<file path="src/rtl/fft_frame_ctrl.sv">
// Frame sequencer around a pipelined N-point FFT core: assembles a serial frame,
// launches it as one parallel word, waits out the core latency, then drains the result serially.
module fft_frame_ctrl #(
  parameter int DATA_WIDTH   = 16,
  parameter int N_POINT      = 16,
  parameter int CORE_LATENCY = 4
) (
  input  logic                  clk,
  input  logic                  rst_n,
  input  logic [DATA_WIDTH-1:0] s_data,
  input  logic                  s_valid,
  output logic                  s_ready,
  output logic [DATA_WIDTH-1:0] core_x [N_POINT],
  input  logic [DATA_WIDTH-1:0] core_y [N_POINT],
  output logic [DATA_WIDTH-1:0] m_data,
  output logic                  m_valid,
  input  logic                  m_ready,
  output logic                  m_last,
  output logic                  busy
);

  localparam int IDX_W = (N_POINT > 1) ? $clog2(N_POINT) : 1;
  localparam int CNT_W = $clog2(CORE_LATENCY + 2);
  localparam logic [IDX_W-1:0] LAST_IDX = IDX_W'(N_POINT - 1);
  localparam logic [CNT_W-1:0] LAT_LOAD = CNT_W'(CORE_LATENCY);

  typedef enum logic {
    FILL,
    FULL
  } in_state_t;

  typedef enum logic [1:0] {
    IDLE,
    WAIT,
    DRAIN
  } out_state_t;

  in_state_t  in_state, in_next;
  out_state_t out_state, out_next;

  logic [DATA_WIDTH-1:0] in_buf  [N_POINT];
  logic [DATA_WIDTH-1:0] out_buf [N_POINT];
  logic [IDX_W-1:0]      wr_idx;
  logic [IDX_W-1:0]      rd_idx;
  logic [CNT_W-1:0]      lat_cnt;

  logic s_fire;
  logic m_fire;
  logic launch;
  logic capture;

  always_comb begin
    launch  = (in_state == FULL) && (out_state == IDLE);
    capture = (out_state == WAIT) && (lat_cnt == '0);
    s_fire  = s_valid && s_ready;
    m_fire  = m_valid && m_ready;
  end

  // State registers
  always_ff @(posedge clk) begin
    if (!rst_n) begin
      in_state  <= FILL;
      out_state <= IDLE;
    end else begin
      in_state  <= in_next;
      out_state <= out_next;
    end
  end

  // Next-state logic
  always_comb begin
    in_next = in_state;
    unique case (in_state)
      FILL: if (s_fire && (wr_idx == LAST_IDX)) in_next = FULL;
      FULL: if (launch) in_next = FILL;
    endcase
  end

  always_comb begin
    out_next = out_state;
    unique case (out_state)
      IDLE:    if (launch) out_next = WAIT;
      WAIT:    if (capture) out_next = DRAIN;
      DRAIN:   if (m_fire && (rd_idx == LAST_IDX)) out_next = IDLE;
      default: out_next = IDLE;
    endcase
  end

  // Outputs; s_ready is gated by rst_n so it reads 0 throughout reset
  always_comb begin
    s_ready = rst_n && (in_state == FILL);
    m_valid = (out_state == DRAIN);
    m_data  = m_valid ? out_buf[rd_idx] : '0;
    m_last  = m_valid && (rd_idx == LAST_IDX);
    busy    = (out_state != IDLE);
  end

  // Index counters, latency counter and the launch register
  always_ff @(posedge clk) begin
    if (!rst_n) begin
      wr_idx  <= '0;
      rd_idx  <= '0;
      lat_cnt <= '0;
      for (int unsigned i = 0; i < N_POINT; i++) core_x[i] <= '0;
    end else begin
      if (launch) begin
        wr_idx <= '0;
      end else if (s_fire) begin
        wr_idx <= wr_idx + IDX_W'(1);
      end

      if (launch) begin
        lat_cnt <= LAT_LOAD;
        for (int unsigned i = 0; i < N_POINT; i++) core_x[i] <= in_buf[i];
      end else if ((out_state == WAIT) && (lat_cnt != '0)) begin
        lat_cnt <= lat_cnt - CNT_W'(1);
      end

      if (capture) begin
        rd_idx <= '0;
      end else if (m_fire) begin
        rd_idx <= rd_idx + IDX_W'(1);
      end
    end
  end

  // Sample buffers carry no reset: every word is rewritten before it is used
  always_ff @(posedge clk) begin
    if (s_fire) in_buf[wr_idx] <= s_data;
  end

  always_ff @(posedge clk) begin
    if (capture) begin
      for (int unsigned i = 0; i < N_POINT; i++) out_buf[i] <= core_y[i];
    end
  end

endmodule

</file>
<file path="config.mk">
export PLATFORM = asap7
export DESIGN_NAME = fft_frame_ctrl
export DESIGN_NICKNAME = d
export VERILOG_FILES = /design/src/rtl/fft_frame_ctrl.sv
export SDC_FILE = /design/constraint.sdc
export NUM_CORES = 1
export LEC_CHECK = 0
export ABC_AREA = 1
export BUFFER_PORTS_ARGS = -buffer_cell BUFx2_ASAP7_75t_R
export CAP_MARGIN = 25
export CORE_MARGIN = 1
export CORE_UTILIZATION = 58
export CORNER = BC
export DETAILED_ROUTE_END_ITERATION = 8
export PLACE_DENSITY_LB_ADDON = 0.05
export SLEW_MARGIN = 20
export SYNTH_ARGS = -nofsm -noshare
export SYNTH_HDL_FRONTEND = slang
export SYNTH_SLANG_ARGS = --single-unit
</file>
<file path="constraint.sdc">
# times in ps, capacitances in fF
create_clock -name clk -period 250 [get_ports clk]
set_input_delay 50 -clock clk [delete_from_list [all_inputs] [get_ports clk]]
set_output_delay 50 -clock clk [all_outputs]
set_load 1 [all_outputs]
</file>
[After elaboration in Yosys (flattened, before gate mapping)]
Memory sizes are Yosys's and may differ from the RTL's. A register that Yosys moved wholly into a read port is not among the register bits.
Index checks and enable logic that the tools add are counted.
Operators by class
  reduce and logical (&&, ||, !) cells: 33
  mux-type cells: 16
  bitwise operators: 2
  $add $sub $neg: 3
  equality and inequality tests: 7
Operators by type and width (count)
  1-bit zero test: 16
  16-bit 2-to-1 mux: 1
  1-bit logical AND: 9
  4-bit by 1-bit adder with 4-bit output, second input constant: 2
  4-bit equality test, second input constant: 2
  4-bit 2-to-1 mux: 2
  1-bit 2-to-1 mux: 6
  2-bit 2-to-1 mux: 3
  3-bit 2-to-1 mux: 2
  2-bit one-hot mux with 3 select lines: 1
  2-bit != test, second input constant: 2
  2-bit nonzero test: 2
  2-bit OR reduction: 2
  3-bit zero test: 1
  3-bit AND reduction: 1
  3-bit nonzero test: 1
  3-bit by 1-bit subtractor with 3-bit output, second input constant: 1
  2-bit by 1-bit equality test with 1-bit output, second input constant: 1
  2-bit equality test, second input constant: 1
  2-bit zero test: 1
  2-bit by 1-bit != test with 1-bit output, second input constant: 1
  1-bit inverter: 2
  1-bit one-hot mux with 2 select lines: 1
Word-level totals
  memories: 2
  input bits: 276
  output and inout bits: 276
  memory bits (writable): 512
  logic and storage cells: 69
  bits in registers: 14
Memory list
  in_buf: words 16, bits a word 16, read ports 16, clocked after memory_dff 16, write ports 1, line 41  | logic [DATA_WIDTH-1:0] in_buf [N_POINT];
  out_buf: words 16, bits a word 16, read ports 1, clocked after memory_dff 1, write ports 16, line 42  | logic [DATA_WIDTH-1:0] out_buf [N_POINT];

[Depth between registers and ports, before layout]
Gate-level depths: netlist of run 1.
  depth after elaboration: 6
  mapped depth: 9
  gate-level depth less buffers: 7

[Worst setup path after synthesis of run 1]
Ideal clock, no wire load.
  kind: register to output
  from: register with a tool-made name
  to: output port m_data[6]
  data required time: 200.0 ps
  path buffers: 3
  data arrival time: 154.9 ps
  setup slack: 45.1 ps
  cell stages (with the launch flop): 10
  path through: DFFHQNx1 -> BUFx4f -> INVx2 -> BUFx3 -> BUFx3 -> NOR2x1 -> OAI21x1 -> AOI21x1 -> NAND2x1 -> AOI21x1
RTL lines
  end: declaration: line 15  | output logic [DATA_WIDTH-1:0] m_data,

==> impl_metrics.py, run 1 <==
metrics = {
    "sta": {
        "slew_headroom_pct": 32.90,
        "timing_hold_violations_final": 0,
        "period_needed_ps": 318.9,
        "drv_slew": 0,
        "rsz_0062_raised_after_global_routing": "true",
        "final.hold.worst_slack_ps": 2.849,
        "min_period_over_period_pct": 127.6,
        "maxClockFrequency_mhz": 3135,
        "setup_violation_total_in_the_final_timing_report": 16,
        "worstMarginPinSlew_ps": 214.7,
        "worst_slack_setup_final_ps": -68.94,
        "timing.clock.skew_ps": 6.949,
    },
    "critical_path": {
        "critical_path.reg2reg.endpoint": "core_x[52]$_SDFFE_PN0P_",
        "reg2reg_start": "out_state[0]$_SDFFE_PN0P_",
        "crit_path_start_kind": "flop",
        "timing.setup.critical_path_class": "reg -> out",
        "timing.critical_path.to_type": "output pin",
        "critPathRequiredTime_ps": 200,
        "arrival_time_of_the_worst_setup_path_ps": 269,
        "worst-r2r-setup-slack_ps": 3,
        "cp_max_fo": 13,
        "worst-r2r-cell-count": 7,
    },
    "final_layout": {
        "seq_area_sq_um": 229.3,
        "fin_nets": 4878,
        "syn2layout_area_growth_pct": 19.05,
        "n_fill_cell": 4161,
        "final_design_area_no_fill_sq_um": 589.9,
        "final_layout_size_suffix_gt1_share_pct": 43.36,
        "layout_commonest_cell": "BUFx2",
        "multi_input_comb_area_sq_um": 217.4,
        "mostFrequentLayoutCells": "BUFx2, DFFHQNx1, OA21x2, OAI21x1, INVx1",
        "antenna_cells": 0,
    },
    "pwr": {
        "share_seq_of_total_power_pct": 52.3,
        "power_mw": 9.825,
        "power_switching_mw": 2.295,
        "combinationalPowerShare_pct": 10.2,
        "max-vdd-ir-drop_uv": 7851,
        "internal_power_mw": 7.530,
        "leak_pwr_nw": 402.2,
        "clock_power_share_pct": 37.6,
        "cell_pwr_density_nw_per_um2": 16660,
        "power.share.switching_pct": 23.36,
    },
    "drt": {
        "dr_total_vias": 35750,
        "detail_route.wirelength_mm": 12.64,
        "remaining_drc_errors": 0,
        "avgRoutedWirePerCell_microns": 2.578,
        "drt_pass1_iterations": 4,
        "drt-initial-drc-count": 960,
        "avgViaCountPerCell": 7.295,
        "drtAntennaViolNets": 0,
    },
    "run_status": {
        "status": "finished, violations left",
        "violations": "negative setup slack",
    },
    "synth": {
        "synth_area_sq_um": 495.5,
        "ys_warn_count": 1,
        "synth.lib_cells_used.distinct": 27,
        "mean_instance_size_in_the_synthesized_netlist_sq_um": 0.1339,
        "synth.ff_latch_count": 786,
        "synth_seq_area_share_pct": 46.26,
        "postSynthCellCount": 3701,
        "syn_nets": 3977,
    },
    "global_routing": {
        "grt.overflow.total": 0,
        "grt_pass1_vias": 32120,
        "globalRouteTotalUtil_pct": 15.10,
        "maximum_number_of_pins_on_one_net_before_global_route_repair": 103,
        "grt_pass1_wl_mm": 18.42,
    },
    "floorplan": {
        "ios": 552,
        "core-area_sq_um": 842.4,
        "die_h_microns": 31.23,
        "initial_core_util_pct": 58.81,
        "fp-row-count": 107,
        "fp.dieW_microns": 31.23,
        "die-area_sq_um": 975.1,
    },
    "clocking": {
        "cts_sinks": 786,
        "worst_setup_hold_path_clk_slew_ps": 19,
        "cts-htree-levels": 2,
        "clock_insertion_delay_at_the_later_pin_of_the_skew_report_ps": 75,
        "clock_tree.root_cell": "BUFx8",
        "tritoncts": "built",
        "numCtsBuffers": 41,
        "clockBufferDepth": 3,
    },
    "placed_design": {
        "routability_driven_placement_congestion_ratio": 0.6127,
        "placed_area_sq_um": 534.1,
        "portBuffers": 551,
        "detailedPlacementHpwl_mm": 8.703,
    },
    "worst_hold_path": {
        "timing.hold.worst_path_depth": 4,
        "worstHoldEndpoint": "in_buf[11][3]$_DFFE_PP_",
        "hold_path.startpoint": "s_data[3]",
        "hold_path_class": "in -> reg",
    },
    "flow_run": {
        "cap_violations": 0,
    },
}
## registers in the layout (all words and copies together) (netlist names), named ones only
signal and count:
in_buf 256, lat_cnt 3, wr_idx 4, core_x 256
in_state 1, out_state 2, rd_idx 4, out_buf 256
## cells in the mapped netlist
| cell type | instances | share of area [%] |
|---|---|---|
| INVx4 | 1 | 0.018 |
| DFFHQNx1 | 786 | 46 |
| AOI21x1 | 215 | 5.1 |
| AND4x1 | 2 | 0.041 |
| AO21x1 | 72 | 1.3 |
| BUFx5 | 2 | 0.047 |
| NOR2x1 | 74 | 1.3 |
| NOR2x2 | 4 | 0.12 |
| AND3x2 | 1 | 0.021 |
| BUFx3 | 47 | 0.83 |
| BUFx4f | 33 | 0.78 |
| OAI21x1 | 545 | 13 |
| BUFx4 | 5 | 0.10 |
| INVx3 | 5 | 0.074 |
| BUFx2 | 166 | 2.4 |
| AND2x2 | 21 | 0.37 |
| AOI211x1 | 1 | 0.035 |
| AND3x1 | 25 | 0.44 |
| NAND2x2 | 18 | 0.53 |
| INVx1 | 543 | 4.8 |
| OA21x2 | 722 | 15 |
| NAND2x1 | 373 | 6.6 |
| NOR3x1 | 1 | 0.032 |
| BUFx6f | 27 | 0.79 |
| NAND3x2 | 4 | 0.24 |
| INVx2 | 7 | 0.082 |
| AND2x4 | 1 | 0.029 |
## power by group through the flow
| stage | Clock (mW) | Combinational (mW) | Sequential, mW |
|---|---|---|---|
| after floorplan | 0 | 0.645 | 5.27 |
| after global placement | 0 | 0.829 | 5.29 |
| after detailed placement | 0 | 0.833 | 5.29 |
| after CTS | 3.70 | 0.988 | 5.14 |
| after global routing | 3.82 | 1.04 | 5.13 |
| final | 3.69 | 1.00 | 5.13 |
## layer usage
metal	GRT usage (%)	vias up	wire length, microns
M7	0	-	0
M3	32.48	2183	6400
M4	3.843	391	1465
M2	33.87	19490	4343
M1	-	13690	-
M5	3.079	0	425
M6	0	0	0
## cells by family after synthesis
kind of cell | Yosys count | synth area share (%)
flops | 786 | 46.26
buf+inv | 836 | 9.961
compound gates | 1555 | 34.07
simple gates | 524 | 9.711
## critical path, stage by stage (launching register included)
cell,delay [ps]
DFFHQNx3,53
BUFx12f,20
INVx8,10
BUFx12f,15
NOR2x1,14
OAI21x1,12
AOI21x1,14
NAND2x1,14
AOI21x1,11
BUFx3,18
## layout make-up
cell class,instances,area share (%)
repair buffers,1137,15.63
inverters,556,4.197
repair inverters,1,0.01483
well taps,268,1.325
flip-flops and latches,786,38.86
clock buffers,68,3.001
clock inverters,6,0.1063
multi-input cells,2079,36.86
## per-stage QoR
stage                     TNS [ps]  utilization (%)  setup slack [ps]  std cells
after floorplan                  0                -             45.09       3701
after detailed placement         0            63.40             11.39       4364
after global placement           0            63.40             11.42       4364
after CTS                   -984.2            69.78            -63.41       4891
after global routing         -1272            70.02            -78.07       4901
final                        -1016            70.02            -68.94       4901
## what timing repair did
| item | CTS | global route |
|---|---|---|
| hold buffers | 443 | 3 |
| setup endpoints to repair | 16 | 39 |
| pin swaps | 2 | 25 |
| hold endpoints to repair | 258 | 3 |
| cloned | 7 | 4 |
| gates resized for setup | 43 | 29 |
| setup buffers | 3 | 3 |
## worst max-delay path by stage
stage | endpoint | cells after the start
2_1_floorplan | m_data[6] | 9
3_3_place_gp | m_data[15] | 8
3_5_place_dp | m_data[4] | 8
4_1_cts | m_data[13] | 9
5_1_grt | m_data[13] | 9
6_report | m_data[13] | 9
No activity file was read; power rests on OpenSTA's default activity.
==> inputs of run 2 (changes only) <==
--- a/config.mk
+++ b/config.mk
@@ -8,11 +8,13 @@
 export ABC_AREA = 1
 export BUFFER_PORTS_ARGS = -buffer_cell BUFx2_ASAP7_75t_R
 export CAP_MARGIN = 25
+export CORE_ASPECT_RATIO = 1.2
 export CORE_MARGIN = 1
-export CORE_UTILIZATION = 58
+export CORE_UTILIZATION = 59
 export CORNER = BC
+export CTS_BUF_LIST = BUFx8_ASAP7_75t_R
 export DETAILED_ROUTE_END_ITERATION = 8
-export PLACE_DENSITY_LB_ADDON = 0.05
+export PLACE_DENSITY = 0.87
 export SLEW_MARGIN = 20
 export SYNTH_ARGS = -nofsm -noshare
 export SYNTH_HDL_FRONTEND = slang
==> impl_metrics.py, run 2 (synthesis results as in run 1) <==
metrics = {
    "final_layout": {
        "syn2layout_area_growth_pct": 18.33,
        "final_design_area_no_fill_sq_um": 586.3,
        "fin_nets": 4831,
        "layout_commonest_cell": "BUFx2",
        "fin_cells": 4908,
        "largest_registers": "core_x (256), in_buf (256), out_buf (256)",
        "antenna_cells": 0,
        "final_layout_size_suffix_gt1_share_pct": 42.49,
        "mostFrequentLayoutCells": "BUFx2, DFFHQNx1, OA21x2, INVx1, OAI21x1",
        "layout.core_utilization_pct": 70.29,
        "n_fill_cell": 3596,
    },
    "sta": {
        "rsz_0062_raised_after_global_routing": "true",
        "min_period_over_period_pct": 126.2,
        "setup_violation_total_in_the_final_timing_report": 16,
        "drv_slew": 0,
        "period_needed_ps": 315.5,
        "final.hold.worst_slack_ps": 5.853,
        "worstMarginPinSlew_ps": 285.2,
        "worst_slack_setup_final_ps": -65.52,
        "timing.clock.skew_ps": 4.833,
        "slew_headroom_pct": 10.88,
        "timing.setup.tns_ps": -978.9,
        "timing_hold_violations_final": 0,
        "maxClockFrequency_mhz": 3169,
    },
    "pwr": {
        "leak_pwr_nw": 394.7,
        "cell_pwr_density_nw_per_um2": 16840,
        "power_mw": 9.871,
        "max-vdd-ir-drop_uv": 10760,
    },
    "drt": {
        "remaining_drc_errors": 0,
        "drt-initial-drc-count": 632,
        "detail_route.wirelength_mm": 12.94,
        "dr_wl_m4_mm": 2.102,
        "drtAntennaViolNets": 0,
        "avgRoutedWirePerCell_microns": 2.637,
        "drt_pass1_iterations": 4,
        "detail_route.wirelength.m2_mm": 4.011,
        "avgViaCountPerCell": 7.443,
        "m3_wirelength_mm": 6.332,
        "dr_total_vias": 36530,
    },
    "flow_run": {
        "cap_violations": 0,
    },
    "global_routing": {
        "maximum_number_of_pins_on_one_net_before_global_route_repair": 247,
        "globalRouteTotalUtil_pct": 15.66,
        "grt.overflow.total": 0,
        "grt_pass1_wl_mm": 18.95,
        "grt_pass1_vias": 33090,
    },
    "placed_design": {
        "placed_area_sq_um": 534.0,
        "routability_driven_placement_congestion_ratio": 0.6358,
        "post-place-cells": 4376,
        "detailedPlacementHpwl_mm": 8.701,
        "dp_slack_ps": 8.376,
        "portBuffers": 551,
    },
    "clocking": {
        "clock_tree.root_cell": "BUFx8",
        "worst_setup_hold_path_clk_slew_ps": 13,
        "cts_sinks": 786,
        "cts-htree-levels": 3,
        "numCtsBuffers": 86,
        "clock_insertion_delay_at_the_later_pin_of_the_skew_report_ps": 73,
        "tritoncts": "built",
        "clockBufferDepth": 3,
    },
    "worst_hold_path": {
        "hold_path_class": "in -> reg",
    },
    "critical_path": {
        "critPathRequiredTime_ps": 200,
        "cp_max_fo": 12,
        "arrival_time_of_the_worst_setup_path_ps": 266,
        "timing.critical_path.to_type": "output pin",
        "timing.setup.critical_path_class": "reg -> out",
        "crit_path_start_kind": "flop",
    },
    "run_status": {
        "violations": "negative setup slack",
        "status": "finished, violations left",
    },
    "floorplan": {
        "core-area_sq_um": 834.2,
        "die_h_microns": 33.75,
        "fp-row-count": 117,
        "fp.dieW_microns": 28.45,
        "die-area_sq_um": 960.2,
        "initial_core_util_pct": 59.40,
        "ios": 552,
    },
}
## run 2: metal layers
layer  track usage (%)  up-vias  share of wire (%)
M7              0.2701        -               0.20
M6             0.01303        4              0.046
M5               4.087       12                3.6
M4               5.902      430                 16
M3               31.91     2967                 49
M2               34.57    19500                 31
M1                   -    13620                  -
## run 2: worst paths after layout
kind,depth (start not counted),slack (ps),startpoint,end
setup / recovery,8,-66,flop,m_data[7]
hold / removal,3,6,core_y[218],out_buf[2][10]$_DFFE_PP_
setup reg to reg,5,1,out_state[1]$_SDFFE_PN0P_,core_x[44]$_SDFFE_PN0P_
hold reg to reg,1,33,in_buf[4][8]$_DFFE_PP_,core_x[184]$_SDFFE_PN0P_
## run 2: what timing repair did
action | CTS | global route
hold buffers | 370 | 0
gates resized for setup | 24 | 27
endpoints found under the hold margin | 260 | 0
setup endpoints to repair | 16 | 74
gates cloned | 0 | 4
pin swaps | 3 | 10
setup buffers | 1 | 8
## run 2: where the power goes
part | internal (mW) | leakage (nW) | switching, mW
registers | 5.02 | 128 | 0.125
logic | 0.528 | 248 | 0.464
clock network | 2.02 | 17.8 | 1.71
total | 7.57 | 395 | 2.30
## run 2: area by class of cell
cell class,instances,area [sq um],share of cell area [%]
clock buffer,110,19.25,3.283
tap,293,8.544,1.457
inverter,556,24.74,4.220
sequential,786,229.3,39.10
multi-input combinational,2079,217.2,37.05
timing repair buffer,1046,85.25,14.54
clock inverter,38,2.056,0.3506
## run 2: worst max-delay path, stage by stage, from the launching register on
cell and delay (ps):
DFFHQNx3 60, BUFx12f 20, BUFx12f 17, AOI21x1 14
AOI21x1 9, NAND2x1 19, NAND2x1 12, AOI21x1 11
BUFx3 16
==> inputs of run 3 (changes only) <==
--- a/config.mk
+++ b/config.mk
@@ -10,11 +10,11 @@
 export CAP_MARGIN = 25
 export CORE_ASPECT_RATIO = 1.2
 export CORE_MARGIN = 1
-export CORE_UTILIZATION = 59
+export CORE_UTILIZATION = 40
 export CORNER = BC
 export CTS_BUF_LIST = BUFx8_ASAP7_75t_R
 export DETAILED_ROUTE_END_ITERATION = 8
-export PLACE_DENSITY = 0.87
+export PLACE_DENSITY = 0.65
 export SLEW_MARGIN = 20
 export SYNTH_ARGS = -nofsm -noshare
 export SYNTH_HDL_FRONTEND = slang
==> impl_metrics.py, run 3 (synthesis results as in run 1) <==
metrics = {
    "run_status": {
        "status": "finished, violations left",
        "violations": "negative setup slack",
    },
    "global_routing": {
        "grt_pass1_vias": 32440,
        "maximum_number_of_pins_on_one_net_before_global_route_repair": 214,
        "grt.overflow.total": 0,
        "grt_pass1_wl_mm": 20.49,
        "globalRouteTotalUtil_pct": 12.08,
    },
    "critical_path": {
        "critPathRequiredTime_ps": 200,
        "crit_path_start_kind": "flop",
        "timing.setup.critical_path_class": "reg -> out",
        "reg2reg_start": "out_state[0]$_SDFFE_PN0P_",
        "arrival_time_of_the_worst_setup_path_ps": 268,
        "cp_max_fo": 7,
        "worst-r2r-setup-slack_ps": 29,
        "critical_path.reg2reg.endpoint": "core_x[234]$_SDFFE_PN0P_",
        "worst-r2r-cell-count": 6,
        "timing.critical_path.to_type": "output pin",
    },
    "drt": {
        "detail_route.wirelength_mm": 14.49,
        "drt_pass1_iterations": 5,
        "avgViaCountPerCell": 7.204,
        "dr_total_vias": 37060,
        "drtAntennaViolNets": 0,
        "remaining_drc_errors": 0,
        "avgRoutedWirePerCell_microns": 2.817,
        "drt-initial-drc-count": 542,
    },
    "worst_hold_path": {
        "hold_path_class": "in -> reg",
        "worstHoldEndpoint": "out_buf[11][13]$_DFFE_PP_",
        "timing.hold.worst_path_depth": 4,
        "hold_path.startpoint": "core_y[77]",
    },
    "final_layout": {
        "fin_nets": 4996,
        "largest_registers": "core_x (256), in_buf (256), out_buf (256)",
        "final_layout_size_suffix_gt1_share_pct": 44.65,
        "layout.core_utilization_pct": 49.00,
        "layout_commonest_cell": "BUFx2",
        "syn2layout_area_growth_pct": 21.63,
        "fin_cells": 5144,
        "mostFrequentLayoutCells": "BUFx2, DFFHQNx1, OA21x2, INVx1, OAI21x1",
        "antenna_cells": 0,
    },
    "sta": {
        "worstMarginPinSlew_ps": 158.9,
        "min_period_over_period_pct": 127.2,
        "timing.clock.skew_ps": 5.781,
        "period_needed_ps": 317.9,
        "timing_hold_violations_final": 0,
        "timing.setup.tns_ps": -1026,
        "maxClockFrequency_mhz": 3145,
        "setup_violation_total_in_the_final_timing_report": 16,
        "worst_slack_setup_final_ps": -67.95,
        "drv_slew": 0,
        "rsz_0062_raised_after_global_routing": "true",
        "slew_headroom_pct": 50.34,
    },
    "placed_design": {
        "portBuffers": 551,
        "post-place-cells": 4465,
        "dp_slack_ps": 11.85,
        "routability_driven_placement_congestion_ratio": 0.5823,
        "detailedPlacementHpwl_mm": 10.11,
    },
    "clocking": {
        "worst_setup_hold_path_clk_slew_ps": 12,
        "clockBufferDepth": 3,
        "cts_sinks": 786,
        "clock_insertion_delay_at_the_later_pin_of_the_skew_report_ps": 75,
        "clock_tree.root_cell": "BUFx8",
        "cts-htree-levels": 3,
        "numCtsBuffers": 90,
        "tritoncts": "built",
    },
    "floorplan": {
        "fp-row-count": 142,
        "core-area_sq_um": 1230,
        "fp.dieW_microns": 34.13,
        "die-area_sq_um": 1384,
        "ios": 552,
        "die_h_microns": 40.55,
        "initial_core_util_pct": 40.29,
    },
    "pwr": {
        "max-vdd-ir-drop_uv": 8671,
        "power_mw": 10.06,
        "cell_pwr_density_nw_per_um2": 16700,
        "leak_pwr_nw": 406.4,
    },
    "flow_run": {
        "cap_violations": 0,
    },
}
-- run 3: cell types whose count changed in the layout (fill, tap and decap cells not counted), moves of 6 or more --
cell	change
BUFx2	+129
BUFx3	+18
BUFx4f	-6
BUFx6f	+19
INVx2	+7
NAND2x1	-6
NAND2x2	+6
-- run 3: layout make-up --
cell class / instances / area [sq um]
tap: 356 / 10.38
fill: 5979 / 627.1
sequential: 786 / 229.2
multi-input combinational: 2079 / 217.6
clock buffer: 113 / 19.77
inverter: 556 / 24.76
clock inverter: 47 / 3.106
timing repair inverter: 2 / 0.2624
timing repair buffer: 1205 / 97.51
-- run 3: critical path: stages (launching register included) --
cell,delay (ps)
DFFHQNx3,57
BUFx6f,22
INVx8,9
BUFx12f,18
NAND2x2,6
AOI21x1,10
AOI21x1,15
NAND2x1,15
AOI21x1,12
BUFx3,18
-- run 3: how the worst max path moves through the flow --
stage	to	slack [ps]	cells after the start
after floorplan	m_data[6]	45	9
after global placement	m_data[13]	14	8
after detailed placement	m_data[13]	12	8
after CTS	m_data[5]	-71	8
after global routing	m_data[11]	-77	9
final	m_data[11]	-68	9
-- run 3: what timing repair did --
item | 4_1_cts | 5_1_grt
setup buffers | 1 | 9
gates cloned | 0 | 9
endpoints found under the hold margin | 261 | 0
endpoints found under the setup margin | 17 | 16
hold buffers | 499 | 0
pin swaps | 0 | 28
gates resized for setup | 7 | 74
-- run 3: metal layers --
layer	wire, microns	up-vias	GRT usage [%]
M1	-	13960	-
M2	5485	20240	29.45
M3	6580	2588	22.77
M4	2103	271	4.939
M5	317	2	2.259
M6	3	0	0
M7	0	-	0
-- run 3: where the power goes --
part           switching [mW]  internal (mW)  leakage, nW
Clock                    1.80           2.09         18.7
Combinational           0.482          0.549          259
Sequential              0.124           5.02          128
Total                    2.40           7.66          406
-- run 3: per-stage QoR --
| step | hold WS [ps] | cell area, sq um |
|---|---|---|
| finish | 11.57 | 602.7 |
| global route | 3.098 | 602.7 |
| CTS | 2.217 | 597.4 |
| detailed placement | 35.97 | 537.7 |
| global placement | 35.67 | 537.7 |
| floorplan | 35.05 | 495.5 |
